===== src/rtl/uart_rx.sv =====
// UART 8N1 receiver with a one-byte holding register, valid/ready output, and
// framing/overrun pulses. Optional UART_RX_MAJORITY_EN enables 2-of-3 majority sampling.
module uart_rx #(
   parameter int WAIT_DIV = 868
) (
   input  logic       clk,
   input  logic       rst_n,
   input  logic       rxd,
   output logic [7:0] rdata,
   output logic       rvalid,
   input  logic       rready,
   output logic       frame_err,
   output logic       overrun
);

   localparam int WAIT_LEN = $clog2(WAIT_DIV);
   localparam logic [WAIT_LEN-1:0] HALF_LAST = WAIT_LEN'(WAIT_DIV / 2 - 1);
   localparam logic [WAIT_LEN-1:0] FULL_LAST = WAIT_LEN'(WAIT_DIV - 1);

   typedef enum logic [2:0] {
      IDLE,
      START,
      DATA,
      STOP,
      BREAK
   } state_t;

   state_t              r_state;
   logic [WAIT_LEN-1:0] r_waitCnt;
   logic [2:0]          r_bitCnt;
   logic [7:0]          r_shift;
   logic [7:0]          r_rdata;
   logic                r_rvalid;
   logic                r_frameErr;
   logic                r_overrun;
   logic                r_sync1;
   logic                r_rxdS;

   state_t              w_stateNext;
   logic [WAIT_LEN-1:0] w_waitNext;
   logic [2:0]          w_bitNext;
   logic [7:0]          w_shiftNext;
   logic [7:0]          w_rdataNext;
   logic                w_rvalidNext;
   logic                w_frameErrNext;
   logic                w_overrunNext;
   logic                w_sample;

   always_ff @(posedge clk or negedge rst_n) begin
      if (!rst_n) begin
         r_sync1 <= 1'b1;
         r_rxdS  <= 1'b1;
      end else begin
         r_sync1 <= rxd;
         r_rxdS  <= r_sync1;
      end
   end

`ifdef UART_RX_MAJORITY_EN
   // The two previous synchronized samples; vote is taken at the decision count.
   logic [1:0] r_hist;

   always_ff @(posedge clk or negedge rst_n) begin
      if (!rst_n) begin
         r_hist <= 2'b11;
      end else begin
         r_hist <= {r_hist[0], r_rxdS};
      end
   end

   assign w_sample = (r_hist[1] & r_hist[0]) | (r_hist[1] & r_rxdS) | (r_hist[0] & r_rxdS);
`else
   assign w_sample = r_rxdS;
`endif

   always_ff @(posedge clk or negedge rst_n) begin
      if (!rst_n) begin
         r_state    <= IDLE;
         r_waitCnt  <= '0;
         r_bitCnt   <= '0;
         r_shift    <= '0;
         r_rdata    <= '0;
         r_rvalid   <= 1'b0;
         r_frameErr <= 1'b0;
         r_overrun  <= 1'b0;
      end else begin
         r_state    <= w_stateNext;
         r_waitCnt  <= w_waitNext;
         r_bitCnt   <= w_bitNext;
         r_shift    <= w_shiftNext;
         r_rdata    <= w_rdataNext;
         r_rvalid   <= w_rvalidNext;
         r_frameErr <= w_frameErrNext;
         r_overrun  <= w_overrunNext;
      end
   end

   always_comb begin
      w_stateNext    = r_state;
      w_waitNext     = r_waitCnt + 1'b1;
      w_bitNext      = r_bitCnt;
      w_shiftNext    = r_shift;
      w_rdataNext    = r_rdata;
      w_rvalidNext   = r_rvalid & ~rready;
      w_frameErrNext = 1'b0;
      w_overrunNext  = 1'b0;

      case (r_state)
         IDLE: begin
            w_waitNext = '0;
            if (!r_rxdS) begin
               w_stateNext = START;
            end
         end
         START: begin
            if (r_waitCnt == HALF_LAST) begin
               w_waitNext = '0;
               if (!w_sample) begin
                  w_stateNext = DATA;
                  w_bitNext   = '0;
               end else begin
                  w_stateNext = IDLE;
               end
            end
         end
         DATA: begin
            if (r_waitCnt == FULL_LAST) begin
               w_waitNext  = '0;
               w_shiftNext = {w_sample, r_shift[7:1]};
               w_bitNext   = r_bitCnt + 3'd1;
               if (r_bitCnt == 3'd7) begin
                  w_stateNext = STOP;
               end
            end
         end
         STOP: begin
            if (r_waitCnt == FULL_LAST) begin
               w_waitNext = '0;
               if (w_sample) begin
                  w_stateNext = IDLE;
                  // A load in the same cycle as an accept keeps rvalid asserted.
                  if (!r_rvalid || rready) begin
                     w_rdataNext  = r_shift;
                     w_rvalidNext = 1'b1;
                  end else begin
                     w_overrunNext = 1'b1;
                  end
               end else begin
                  w_stateNext    = BREAK;
                  w_frameErrNext = 1'b1;
               end
            end
         end
         BREAK: begin
            w_waitNext = '0;
            if (r_rxdS) begin
               w_stateNext = IDLE;
            end
         end
         default: begin
            w_stateNext = IDLE;
            w_waitNext  = '0;
         end
      endcase
   end

   assign rdata     = r_rdata;
   assign rvalid    = r_rvalid;
   assign frame_err = r_frameErr;
   assign overrun   = r_overrun;

endmodule


===== config.mk =====
export PLATFORM = ihp-sg13g2
export DESIGN_NAME = uart_rx
export DESIGN_NICKNAME = d
export VERILOG_FILES = /design/src/rtl/uart_rx.sv
export SDC_FILE = /design/constraint.sdc
export NUM_CORES = 1
export LEC_CHECK = 0
export BUFFER_PORTS_ARGS = -buffer_cell sg13g2_buf_2
export CAP_MARGIN = 30
export CORE_UTILIZATION = 50
export DETAILED_ROUTE_END_ITERATION = 8
export GPL_TIMING_DRIVEN = 0
export PLACE_DENSITY = 0.71
export RECOVER_POWER = 100
export SLEW_MARGIN = 20
export SYNTH_ARGS = -nofsm -noshare
export SYNTH_HDL_FRONTEND = slang
export SYNTH_SLANG_ARGS = --single-unit

===== constraint.sdc =====
create_clock -name clk -period 2.13 [get_ports clk]
set_input_delay 0.1065 -clock clk [delete_from_list [all_inputs] [get_ports clk]]
set_output_delay 0.1065 -clock clk [all_outputs]
set_load 0.02 [all_outputs]

* Yosys cells after proc, flatten, opt, wreduce, memory -nomap -nowiden
Cells that the tools add are included.
** Storage, ports and cells
- Input bits :: 4
- Bits in registers :: 37
- Logic and storage cells :: 64
- Bits in writable memories :: 0
- Memory bits (read-only) :: 0
- Bits in latches :: 0
- Memories kept :: 0
** Operators by class
- Shifts and indexed selects :: 0
- Eq/ne operators :: 14
- Mux-type cells :: 27
- Magnitude comparators :: 0
- Add/subtract/negate cells :: 2
- Bitwise operators :: 2
- Div/mod/pow operators :: 0
- Multiply operators :: 0
- Reduce and logical (&&, ||, !) cells :: 9
** Operators with widths (count)
- $mux 3 :: 10
- $mux 10 :: 2
- $pmux 10 s2 :: 1
- $pmux 3 s5 :: 1
- $ne 2x2->1 const B :: 7
- $mux 1 :: 11
- $add 10x1->10 const B :: 1
- $eq 10x10->1 const B :: 1
- $eq 10x9->1 const B :: 1
- $reduce_and 4->1 :: 2
- $eq 3x2->1 const B :: 2
- $eq 3x3->1 const B :: 2
- $pmux 3 s2 :: 1
- $reduce_and 6->1 :: 1
- $add 3x1->3 const B :: 1
- $eq 3x1->1 const B :: 1
- $logic_not 3->1 :: 1
- $mux 2 :: 1
- $reduce_and 2->1 :: 1
- $reduce_bool 2->1 :: 1
- $reduce_or 2->1 :: 1
- $and 1x1->1 :: 1
- $logic_not 1->1 :: 1
- $logic_or 1x1->1 :: 1
- $not 1->1 :: 1

* Depth between registers and ports, before layout
Gate-level depths: netlist (run 1).
- Depth after elaboration :: 6
- Gate-level depth with buffers :: 6
- Gate-level depth less buffers :: 5

* Least setup slack after synthesis (run 1)
OpenSTA, ideal clock, no wires.
- Path type :: reg2reg
- From :: reg r_waitCnt[6]
- To :: reg r_rdata[0] (netlist: rdata[0])
- Setup slack :: 1005 ps
- Cell stages (with the launch flop) :: 7
- Path buffers :: 1
- Clock period less this slack :: 1125 ps
- Required time :: 2011 ps
- Arrival time :: 1006 ps
- Path through :: dfrbpq_1 nand3_1 nor4_2 nand4_1 nand3b_1 buf_4 mux2_1
** Between the ends
- Word-level cells in the longest chain between the ends :: 2
** Ends and longest elaborated chain
- from (decl) :: RTL line 29 : logic [WAIT_LEN-1:0] r_waitCnt;
- from (signal assigned) :: RTL line 88 : r_waitCnt <= w_waitNext;
- $eq 10x10->1 :: RTL line 137 : if (r_waitCnt == FULL_LAST) begin
- $reduce_and 4->1 (no line)
- to (signal assigned) :: RTL line 91 : r_rdata <= w_rdataNext;
- to (decl) :: RTL line 32 : logic [7:0] r_rdata;
No other way between the ends.
A chain may end at the register's enable or synchronous reset.

* Final worst setup path (run 1)
- From :: reg r_waitCnt[6]
- To :: reg r_rdata[7] (netlist: rdata[7])
The elaborated chain is that of the path after synthesis.

==> results by group, run 1 <==
Outcome
  – Status: completed

Power and ir drop
  – LEAKAGE: 171 nW
  – Power, Total: 1.56 mW
  – Pwr Density: 474 nW/um^2
  – Worst VDD drop: 3690 uV

Die
  – DIE WIDTH: 112 um
  – CORE AREA: 5810 sq um
  – Die Ht: 112 um
  – Starting Density: 51.6%
  – I/O pins: 15
  – Die ar.: 12600 sq um
  – Tap cells: 0
  – Rows: 20

Timing
  – Max-fanout violation count: 0
  – Post-layout min period: 1.54 ns
  – RSZ-0062 raised after global routing: false
  – Final hold slack: 0.0949 ns
  – Slew HR: 86.7%
  – Worst slew pin tran: 0.333 ns
  – Fin. Hold Viols: 0
  – Final setup fails: 0
  – Clock Skews: 0.0102 ns
  – Setup slack after layout: 0.595 ns
  – Setup TNS: 0 ns
  – Final Cycle Share: 72.1%
  – Fmax: 651 MHz
  – Max-slew violation count: 0

Clock network
  – Clock Sinks: 37
  – Clock transition at path regs: 0.04 ns
  – Clock Latency Late Sink: 0.22 ns
  – H-tree levels: 3
  – Bufs on Longest Clock Path: 2
  – Clk root buf: buf_4
  – CTS buffer count: 9
  – Setup bufs post-CTS: 0
  – CTS tree: built

Routing
  – Routed length on Metal2: 2210 um
  – DR WL Metal3: 1870 um
  – Routed vias: 1180
  – First-pass iteration count of the detailed router: 4
  – Initial DRC Count: 77
  – Routed Wire Length: 4300 um
  – DRC viols: 0
  – Routed WL per cell: 24.3 um
  – Routed Antenna Nets: 0
  – WL Metal4: 211 um
  – Avg Vias per Cell: 6.67

GRT
  – All-Layer GR Usage: 5.38%
  – First-pass GRT wire length: 7340 um
  – Vias in the first global route: 1213
  – Antenna violations before repair: 0
  – Largest net degree at the start of global routing: 9
  – Grt ovf: 0

Synthesis
  – Syn Area/Cell: 20.8 sq um
  – Net Count, Synth: 148
  – Sequential-to-total area share from yosys stat: 60.5%
  – Synth cell types: 25
  – Synth Warn #: 1
  – Syn Std Cell Area: 3000 sq um
  – Number of synthesized register bits: 37
  – Synth Instances: 144

Finish
  – Area grow syn2layout: 9.57%
  – Final nets: 180
  – N_diodes: 0
  – Share of layout cells above drive strength 1: 9.04%
  – Post-layout util: 56.5%

Flow run
  – Max Cap Viol: 0

Placed design
  – PortBufs: 14
  – Post-detail-place hpwl: 3180 um
  – Place WS: 0.764 ns
  – GPL Wtd Cong: 0.452

Critical path
  – Slowest CP cell: nor4_1
  – Critical Path, Cell by Cell: nand3_1, nor4_1, nand4_1, nand3b_1, buf_1, mux2_1
  – Crit. End Element: register
  – Crit path kind: reg -> reg
  – Arrival time at the worst endpoint: 1.63 ns
  – CP Max Fanout: 8
  – Critical Path Max Stage Delay: 0.28 ns
  – Worst Path Required: 2.23 ns
  – Critical path startpoint category: register

Worst hold path
  – Worst min path class: in -> reg
cell usage after synthesis, drive strengths merged:
| cell | count | area share [%] |
|---|---|---|
| nor4 | 4 | 1.8 |
| nand2b | 1 | 0.48 |
| nand3 | 8 | 2.4 |
| and4 | 1 | 0.48 |
| nand4 | 3 | 1.1 |
| and3 | 1 | 0.42 |
| a21oi | 9 | 2.7 |
| a22oi | 2 | 0.72 |
| nor2b | 3 | 1.3 |
| a221oi | 1 | 0.48 |
| nor3 | 7 | 2.4 |
| o21ai | 4 | 1.2 |
| buf | 2 | 0.97 |
| a21o | 1 | 0.42 |
| dfrbpq | 37 | 61 |
| nor2 | 11 | 2.7 |
| mux2 | 16 | 9.7 |
| and2 | 3 | 0.91 |
| xnor2 | 5 | 2.4 |
| nand3b | 2 | 0.85 |
| xor2 | 4 | 1.9 |
| inv | 8 | 1.5 |
| nand2 | 11 | 2.7 |
cell type report:
cell class              count  area (sq um)
fillers                   322          2520
flip-flops and latches     37          1810
clock buffers               9           131
multi-input cells          97          1100
inverters                   8          43.5
repair buffers             21           165
plain buffers               2          14.5
clock inverters             3          16.3
cells in the final DEF, fill, tap and decap left out, drive strengths merged:
cell | synthesis | routed
a21oi | 9 | 9
and3 | 1 | 1
xnor2 | 5 | 5
nor2 | 11 | 11
inv | 8 | 11
nor3 | 7 | 7
mux2 | 16 | 16
xor2 | 4 | 4
nand3b | 2 | 2
nand2b | 1 | 1
dfrbpq | 37 | 37
nor2b | 3 | 3
and2 | 3 | 3
nor4 | 4 | 4
nand2 | 11 | 11
dlygate4sd3 | 0 | 1
a21o | 1 | 1
a221oi | 1 | 1
a22oi | 2 | 2
buf | 2 | 31
nand3 | 8 | 8
nand4 | 3 | 3
and4 | 1 | 1
o21ai | 4 | 4
logic make-up after synthesis:
kind of cell	count (synthesis)	share of synthesized area, %
compound gates	17	5.57
simple gates	55	17.4
flops	37	60.5
xor+xnor	9	4.36
buf+inv	10	2.42
mux	16	9.69
final timing paths:
| check | from | end | slack, ns | cells after the start |
|---|---|---|---|---|
| setup / recovery | r_waitCnt[6] | rdata[7] | 0.59 | 6 |
| hold / removal | rready | overrun | 0.09 | 3 |
| setup reg to reg | r_waitCnt[6] | rdata[7] | 0.59 | 6 |
| hold reg to reg | r_sync1 | r_rxdS | 0.19 | 0 |
| max in group asynchronous | rst_n | rdata[2] | 1.26 | 4 |
| min in group asynchronous | rst_n | r_state[1] | 0.10 | 1 |
repair_timing:
item                      4_1_cts  5_1_grt
hold buffers                    1        0
resized for setup               0        0
hold endpoints to repair        1        0
stage by stage:
step | cells | instance area, sq um
after floorplan | 144 | 3000
after global placement | 158 | 3120
after detailed placement | 164 | 3170
after CTS | 177 | 3330
after global routing | 177 | 3280
final | 177 | 3280
worst max-delay path: cells and delay by family, from the launching register on:
family	cells	cell delay, ns
and+or+nand+nor	4	0.79
buffers and inverters	1	0.20
muxes	1	0.18
DFF	1	0.25
layer usage:
layer / share of wire (%) / vias up / global-route usage [%]
Metal1: - / 604 / -
Metal2: 51 / 538 / 13.6
Metal3: 44 / 38 / 8.49
Metal4: 4.9 / 0 / 0.116
Metal5: 0 / - / 0
power by group:
group / total, mW / switching (mW) / internal, mW
registers: 1.10 / 0.0637 / 1.04
clock network: 0.315 / 0.155 / 0.159
logic: 0.138 / 0.0728 / 0.0650
flip-flops by register name, indices dropped and copies added (netlist names):
register	flops
r_shift	8
r_waitCnt	10
r_rxdS	1
frame_err	1
r_bitCnt	3
rvalid	1
overrun	1
r_sync1	1
r_state	3
rdata	8
Note: power is estimated with default switching activity, not from simulation.
==> run 2, diff against run 1 <==
- PLACE_DENSITY: 0.71 -> 0.74
- clock period: 2.13 -> 1.35 ns (I/O delays scaled with it)
==> run 2 against run 1 <==
- utilization grew 1.3 points
- combinational power is 67% higher
- die area stayed put
- cell area is 2.2% higher
- critical path depth up 1
- highest routed layer unchanged
==> results by group, run 2 (synthesis results as in run 1) <==
Outcome
  – Status: completed

Timing
  – Post-layout min period: 1.26 ns
  – Final hold slack: 0.0539 ns
  – Fmax: 795 MHz
  – Final Cycle Share: 93.2%
  – Clock Skews: 0.00306 ns
  – Max-fanout violation count: 0
  – Setup slack after layout: 0.0925 ns
  – Setup TNS: 0 ns
  – Slew HR: 90.9%
  – Max-slew violation count: 0
  – Worst slew pin tran: 0.228 ns
  – Fin. Hold Viols: 0
  – Final setup fails: 0

Power and ir drop
  – Worst VDD drop: 5060 uV
  – Pwr Density: 736 nW/um^2
  – Power, Total: 2.47 mW
  – LEAKAGE: 171 nW

Routing
  – Routed vias: 1132
  – Avg Vias per Cell: 6.25
  – Routed Antenna Nets: 0
  – First-pass iteration count of the detailed router: 4
  – DRC viols: 0
  – Initial DRC Count: 56
  – Routed Wire Length: 4240 um
  – Routed WL per cell: 23.4 um

GRT
  – All-Layer GR Usage: 5.22%
  – Grt ovf: 0
  – Antenna violations before repair: 0
  – Vias in the first global route: 1181
  – Largest net degree at the start of global routing: 9
  – First-pass GRT wire length: 7070 um

Placed design
  – GPL Wtd Cong: 0.453
  – PortBufs: 14
  – Post-detail-place hpwl: 3120 um
  – Place WS: -0.00623 ns

Die
  – I/O pins: 15
  – CORE AREA: 5810 sq um
  – Die ar.: 12600 sq um
  – DIE WIDTH: 112 um
  – Starting Density: 51.6%
  – Die Ht: 112 um
  – Tap cells: 0
  – Rows: 20

Clock network
  – Clock Latency Late Sink: 0.22 ns
  – CTS tree: built
  – Clock Sinks: 37
  – Clock transition at path regs: 0.04 ns
  – Bufs on Longest Clock Path: 2
  – Clk root buf: buf_4
  – CTS buffer count: 9
  – H-tree levels: 3

Critical path
  – Crit path kind: reg -> reg
  – Crit. End Element: register
  – Critical path startpoint category: register
  – Worst Path Required: 1.45 ns
  – Arrival time at the worst endpoint: 1.35 ns
  – CP Max Fanout: 8

Flow run
  – Max Cap Viol: 0

Finish
  – N_diodes: 0
  – Final nets: 184
  – Max reg flops: 10
  – Most flops, register: r_waitCnt
  – Share of layout cells above drive strength 1: 12.2%
  – Area grow syn2layout: 12.0%
  – Commonest non-fill, non-tap cells in the layout: dfrbpq_1, buf_1, mux2_1
  – Commonest non-fill, non-tap cell in the layout: dfrbpq_1

Worst hold path
  – Worst min path class: in -> async
## run 2: layout make-up
cell class / instances / area, sq um
clock inverter: 3 / 16.3
fill: 306 / 2450
buffer: 2 / 29.0
sequential: 37 / 1810
inverter: 8 / 43.5
multi-input combinational: 97 / 1130
clock buffer: 9 / 131
timing repair buffer: 25 / 194
## run 2: layer usage
layer / GRT usage [%] / wire (um)
Metal2: 13.1 / 2340
Metal4: 0 / 32
Metal3: 8.38 / 1870
Metal5: 0 / 0
## run 2: stage by stage
step	area (sq um)	instances	utilization (%)
after global routing	3350	181	57.8
final	3350	181	57.8
after CTS	3350	180	57.7
after detailed placement	3170	165	54.7
after floorplan	3000	144	-
after global placement	3120	158	53.8
## run 2: power by group
group	internal [mW]	total, mW	switching [mW]
Combinational	0.106	0.231	0.125
Sequential	1.64	1.75	0.108
Clock	0.250	0.484	0.234
## run 2: what timing repair did
action / CTS / global route
pin swaps: 1 / 1
setup endpoints to repair: 4 / 18
hold buffers: 1 / 0
endpoints found under the hold margin: 1 / 0
setup buffers: 2 / 1
resized for setup: 0 / 3
## run 2: path summary, 6_finish.rpt
check | start | endpoint | slack [ns] | cells past startpoint
min in group clk | rready | rvalid | 0.06 | 3
hold / removal | rst_n | rvalid | 0.05 | 1
setup / recovery | r_state[1] | r_bitCnt[0] | 0.09 | 7
setup reg to reg | r_state[1] | r_bitCnt[0] | 0.09 | 7
max in group asynchronous | rst_n | r_sync1 | 0.75 | 3
hold reg to reg | r_sync1 | r_rxdS | 0.20 | 0
## run 2: critical path, cell delays in order (launching register included)
cell and delay, ns:
dfrbpq_1 0.22, nor2b_2 0.18, nor2b_2 0.16, nand3_1 0.12, buf_4 0.12, buf_1 0.16
and2_1 0.12, a21oi_1 0.06
==> run 3, diff against run 2 <==
- CORE_UTILIZATION: 50 -> 52
- PLACE_DENSITY: 0.74 -> 0.77
- SETUP_SLACK_MARGIN: unset -> 0.1
- SLEW_MARGIN: 20 -> unset
==> run 3 against run 2 <==
- clock skew is essentially flat
- largest power group unchanged
- utilization grew 6.4 points
- cell area grew 3.5%
- first-iteration DRC count grew 100%
==> results by group, run 3 (synthesis results as in run 1) <==
Outcome
  – Status: completed

Routing
  – WL Metal4: 232 um
  – First-pass iteration count of the detailed router: 4
  – Avg Vias per Cell: 6.36
  – Routed length on Metal2: 2650 um
  – Routed Antenna Nets: 0
  – Routed vias: 1240
  – Routed Wire Length: 4790 um
  – Initial DRC Count: 114
  – Routed WL per cell: 24.6 um
  – DR WL Metal3: 1890 um
  – DRC viols: 0

Die
  – Rows: 19
  – Tap cells: 0
  – I/O pins: 15
  – DIE WIDTH: 111 um
  – Die Ht: 111 um
  – Die ar.: 12300 sq um
  – Starting Density: 55.3%
  – CORE AREA: 5410 sq um

Power and ir drop
  – LEAKAGE: 143 nW
  – Pwr Density: 731 nW/um^2
  – Psw: 0.495 mW
  – Sw Ratio: 19.5%
  – Combinational share of power: 11.6%
  – Seq pwr share: 69.3%
  – Clock share of power: 19.1%
  – Pint: 2.04 mW
  – Worst VDD drop: 8190 uV
  – Power, Total: 2.54 mW

Clock network
  – CTS tree: built
  – Bufs on Longest Clock Path: 2
  – Clock Sinks: 37
  – Clock transition at path regs: 0.04 ns
  – Clk root buf: buf_4
  – CTS buffer count: 9
  – H-tree levels: 3
  – Clock Latency Late Sink: 0.22 ns

Timing
  – Final Cycle Share: 91.3%
  – Final setup fails: 0
  – Setup TNS: 0 ns
  – Setup slack after layout: 0.117 ns
  – Post-layout min period: 1.23 ns
  – Clock Skews: 0.00338 ns
  – RSZ-0062 raised after global routing: true
  – Slew HR: 89.6%
  – Fin. Hold Viols: 0
  – Max-fanout violation count: 0
  – Fmax: 811 MHz
  – Max-slew violation count: 0
  – Worst slew pin tran: 0.261 ns

GRT
  – Grt ovf: 0
  – First-pass GRT wire length: 7820 um
  – Largest net degree at the start of global routing: 9
  – Vias in the first global route: 1250
  – Antenna violations before repair: 0
  – All-Layer GR Usage: 5.98%

Critical path
  – Crit. End Element: register
  – Worst Path Required: 1.44 ns
  – Worst r2r dst: r_bitCnt[1]
  – Critical Path Source: r_waitCnt[0]
  – R2r setup slk: 0.12 ns
  – Cells on worst reg2reg path: 9
  – Arrival time at the worst endpoint: 1.32 ns
  – Crit path kind: reg -> reg
  – Critical path startpoint category: register
  – CP Max Fanout: 5
  – Worst setup path end: r_bitCnt[1]
  – Worst R2R Start: r_waitCnt[0]

Finish
  – N_diodes: 0
  – Area grow syn2layout: 15.9%
  – Fill cell count: 254
  – Commonest non-fill, non-tap cell in the layout: buf_1
  – Max reg flops: 10
  – Final nets: 198
  – Design Area, Final: 3470 sq um
  – Share of layout cells above drive strength 1: 13.8%
  – Most flops, register: r_waitCnt
  – Post-route insts no fill: 195
  – Commonest non-fill, non-tap cells in the layout: buf_1, dfrbpq_1, mux2_1, inv_1, nor2_1

Placed design
  – PortBufs: 14
  – Placed cell areas: 3170 sq um
  – GPL Wtd Cong: 0.462
  – Place WS: -0.0179 ns
  – Post-detail-place hpwl: 3430 um
  – Placed cell count: 165

Flow run
  – Max Cap Viol: 0

Worst hold path
  – Worst min path class: in -> reg
run 3: cell count changes in the layout (fill, tap and decap cells not counted), sizes merged:
cell | previous run | this run
buf | 35 | 49
run 3: per-stage QoR:
step                      util [%]  hold WS [ns]
final                         64.2        0.0735
after global routing          64.2        0.0518
after global placement        57.7         0.180
after detailed placement      58.6         0.181
after CTS                     63.4        0.0615
after floorplan                  -         0.118
run 3: what timing repair did:
action                     CTS  global route
setup endpoints to repair   16            21
hold endpoints to repair     1             0
cloned                       0             0
hold buffers                 1             0
pin swaps                    4             4
resized for setup            4             8
setup buffers               10             7
run 3: area by class of cell:
type | count | area [sq um] | area share [%]
clock buffer | 9 | 131 | 3.76
inverter | 8 | 43.5 | 1.25
timing repair buffer | 39 | 298 | 8.57
buffer | 2 | 30.8 | 0.888
multi-input combinational | 97 | 1130 | 32.6
clock inverter | 3 | 16.3 | 0.470
sequential | 37 | 1820 | 52.5
run 3: how the worst min path moves through the flow:
stage	start	to	slack (ns)	cells after the start
after floorplan	rxd	r_sync1	0.12	1
after global placement	rxd	r_sync1	0.18	2
after detailed placement	rxd	r_sync1	0.18	2
after CTS	rready	rvalid	0.06	3
after global routing	rready	overrun	0.05	3
final	rready	rvalid	0.07	3
run 3: metal layers:
metal / GRT usage, % / vias to the layer above / part of all wire (%)
Metal2: 16.1 / 562 / 55
Metal3: 8.66 / 43 / 39
Metal4: 0.118 / 2 / 4.8
Metal1: - / 633 / -
Metal5: 0 / - / 0.29
run 3: power groups by stage:
| stage | Combinational (mW) | Sequential [mW] | Clock, mW |
|---|---|---|---|
| after detailed placement | 0.221 | 1.76 | 0 |
| after CTS | 0.258 | 1.76 | 0.500 |
| after floorplan | 0.168 | 1.74 | 0 |
| after global routing | 0.325 | 1.77 | 0.550 |
| after global placement | 0.204 | 1.76 | 0 |
| final | 0.294 | 1.76 | 0.485 |
run 3: critical path, stage by stage (launching register included):
cell and delay (ns):
dfrbpq_1 0.23, nand2_2 0.09, nor3_2 0.14, buf_1 0.11, buf_1 0.07, buf_1 0.08, buf_1 0.08, buf_1 0.08
nand4_1 0.11, a22oi_1 0.10
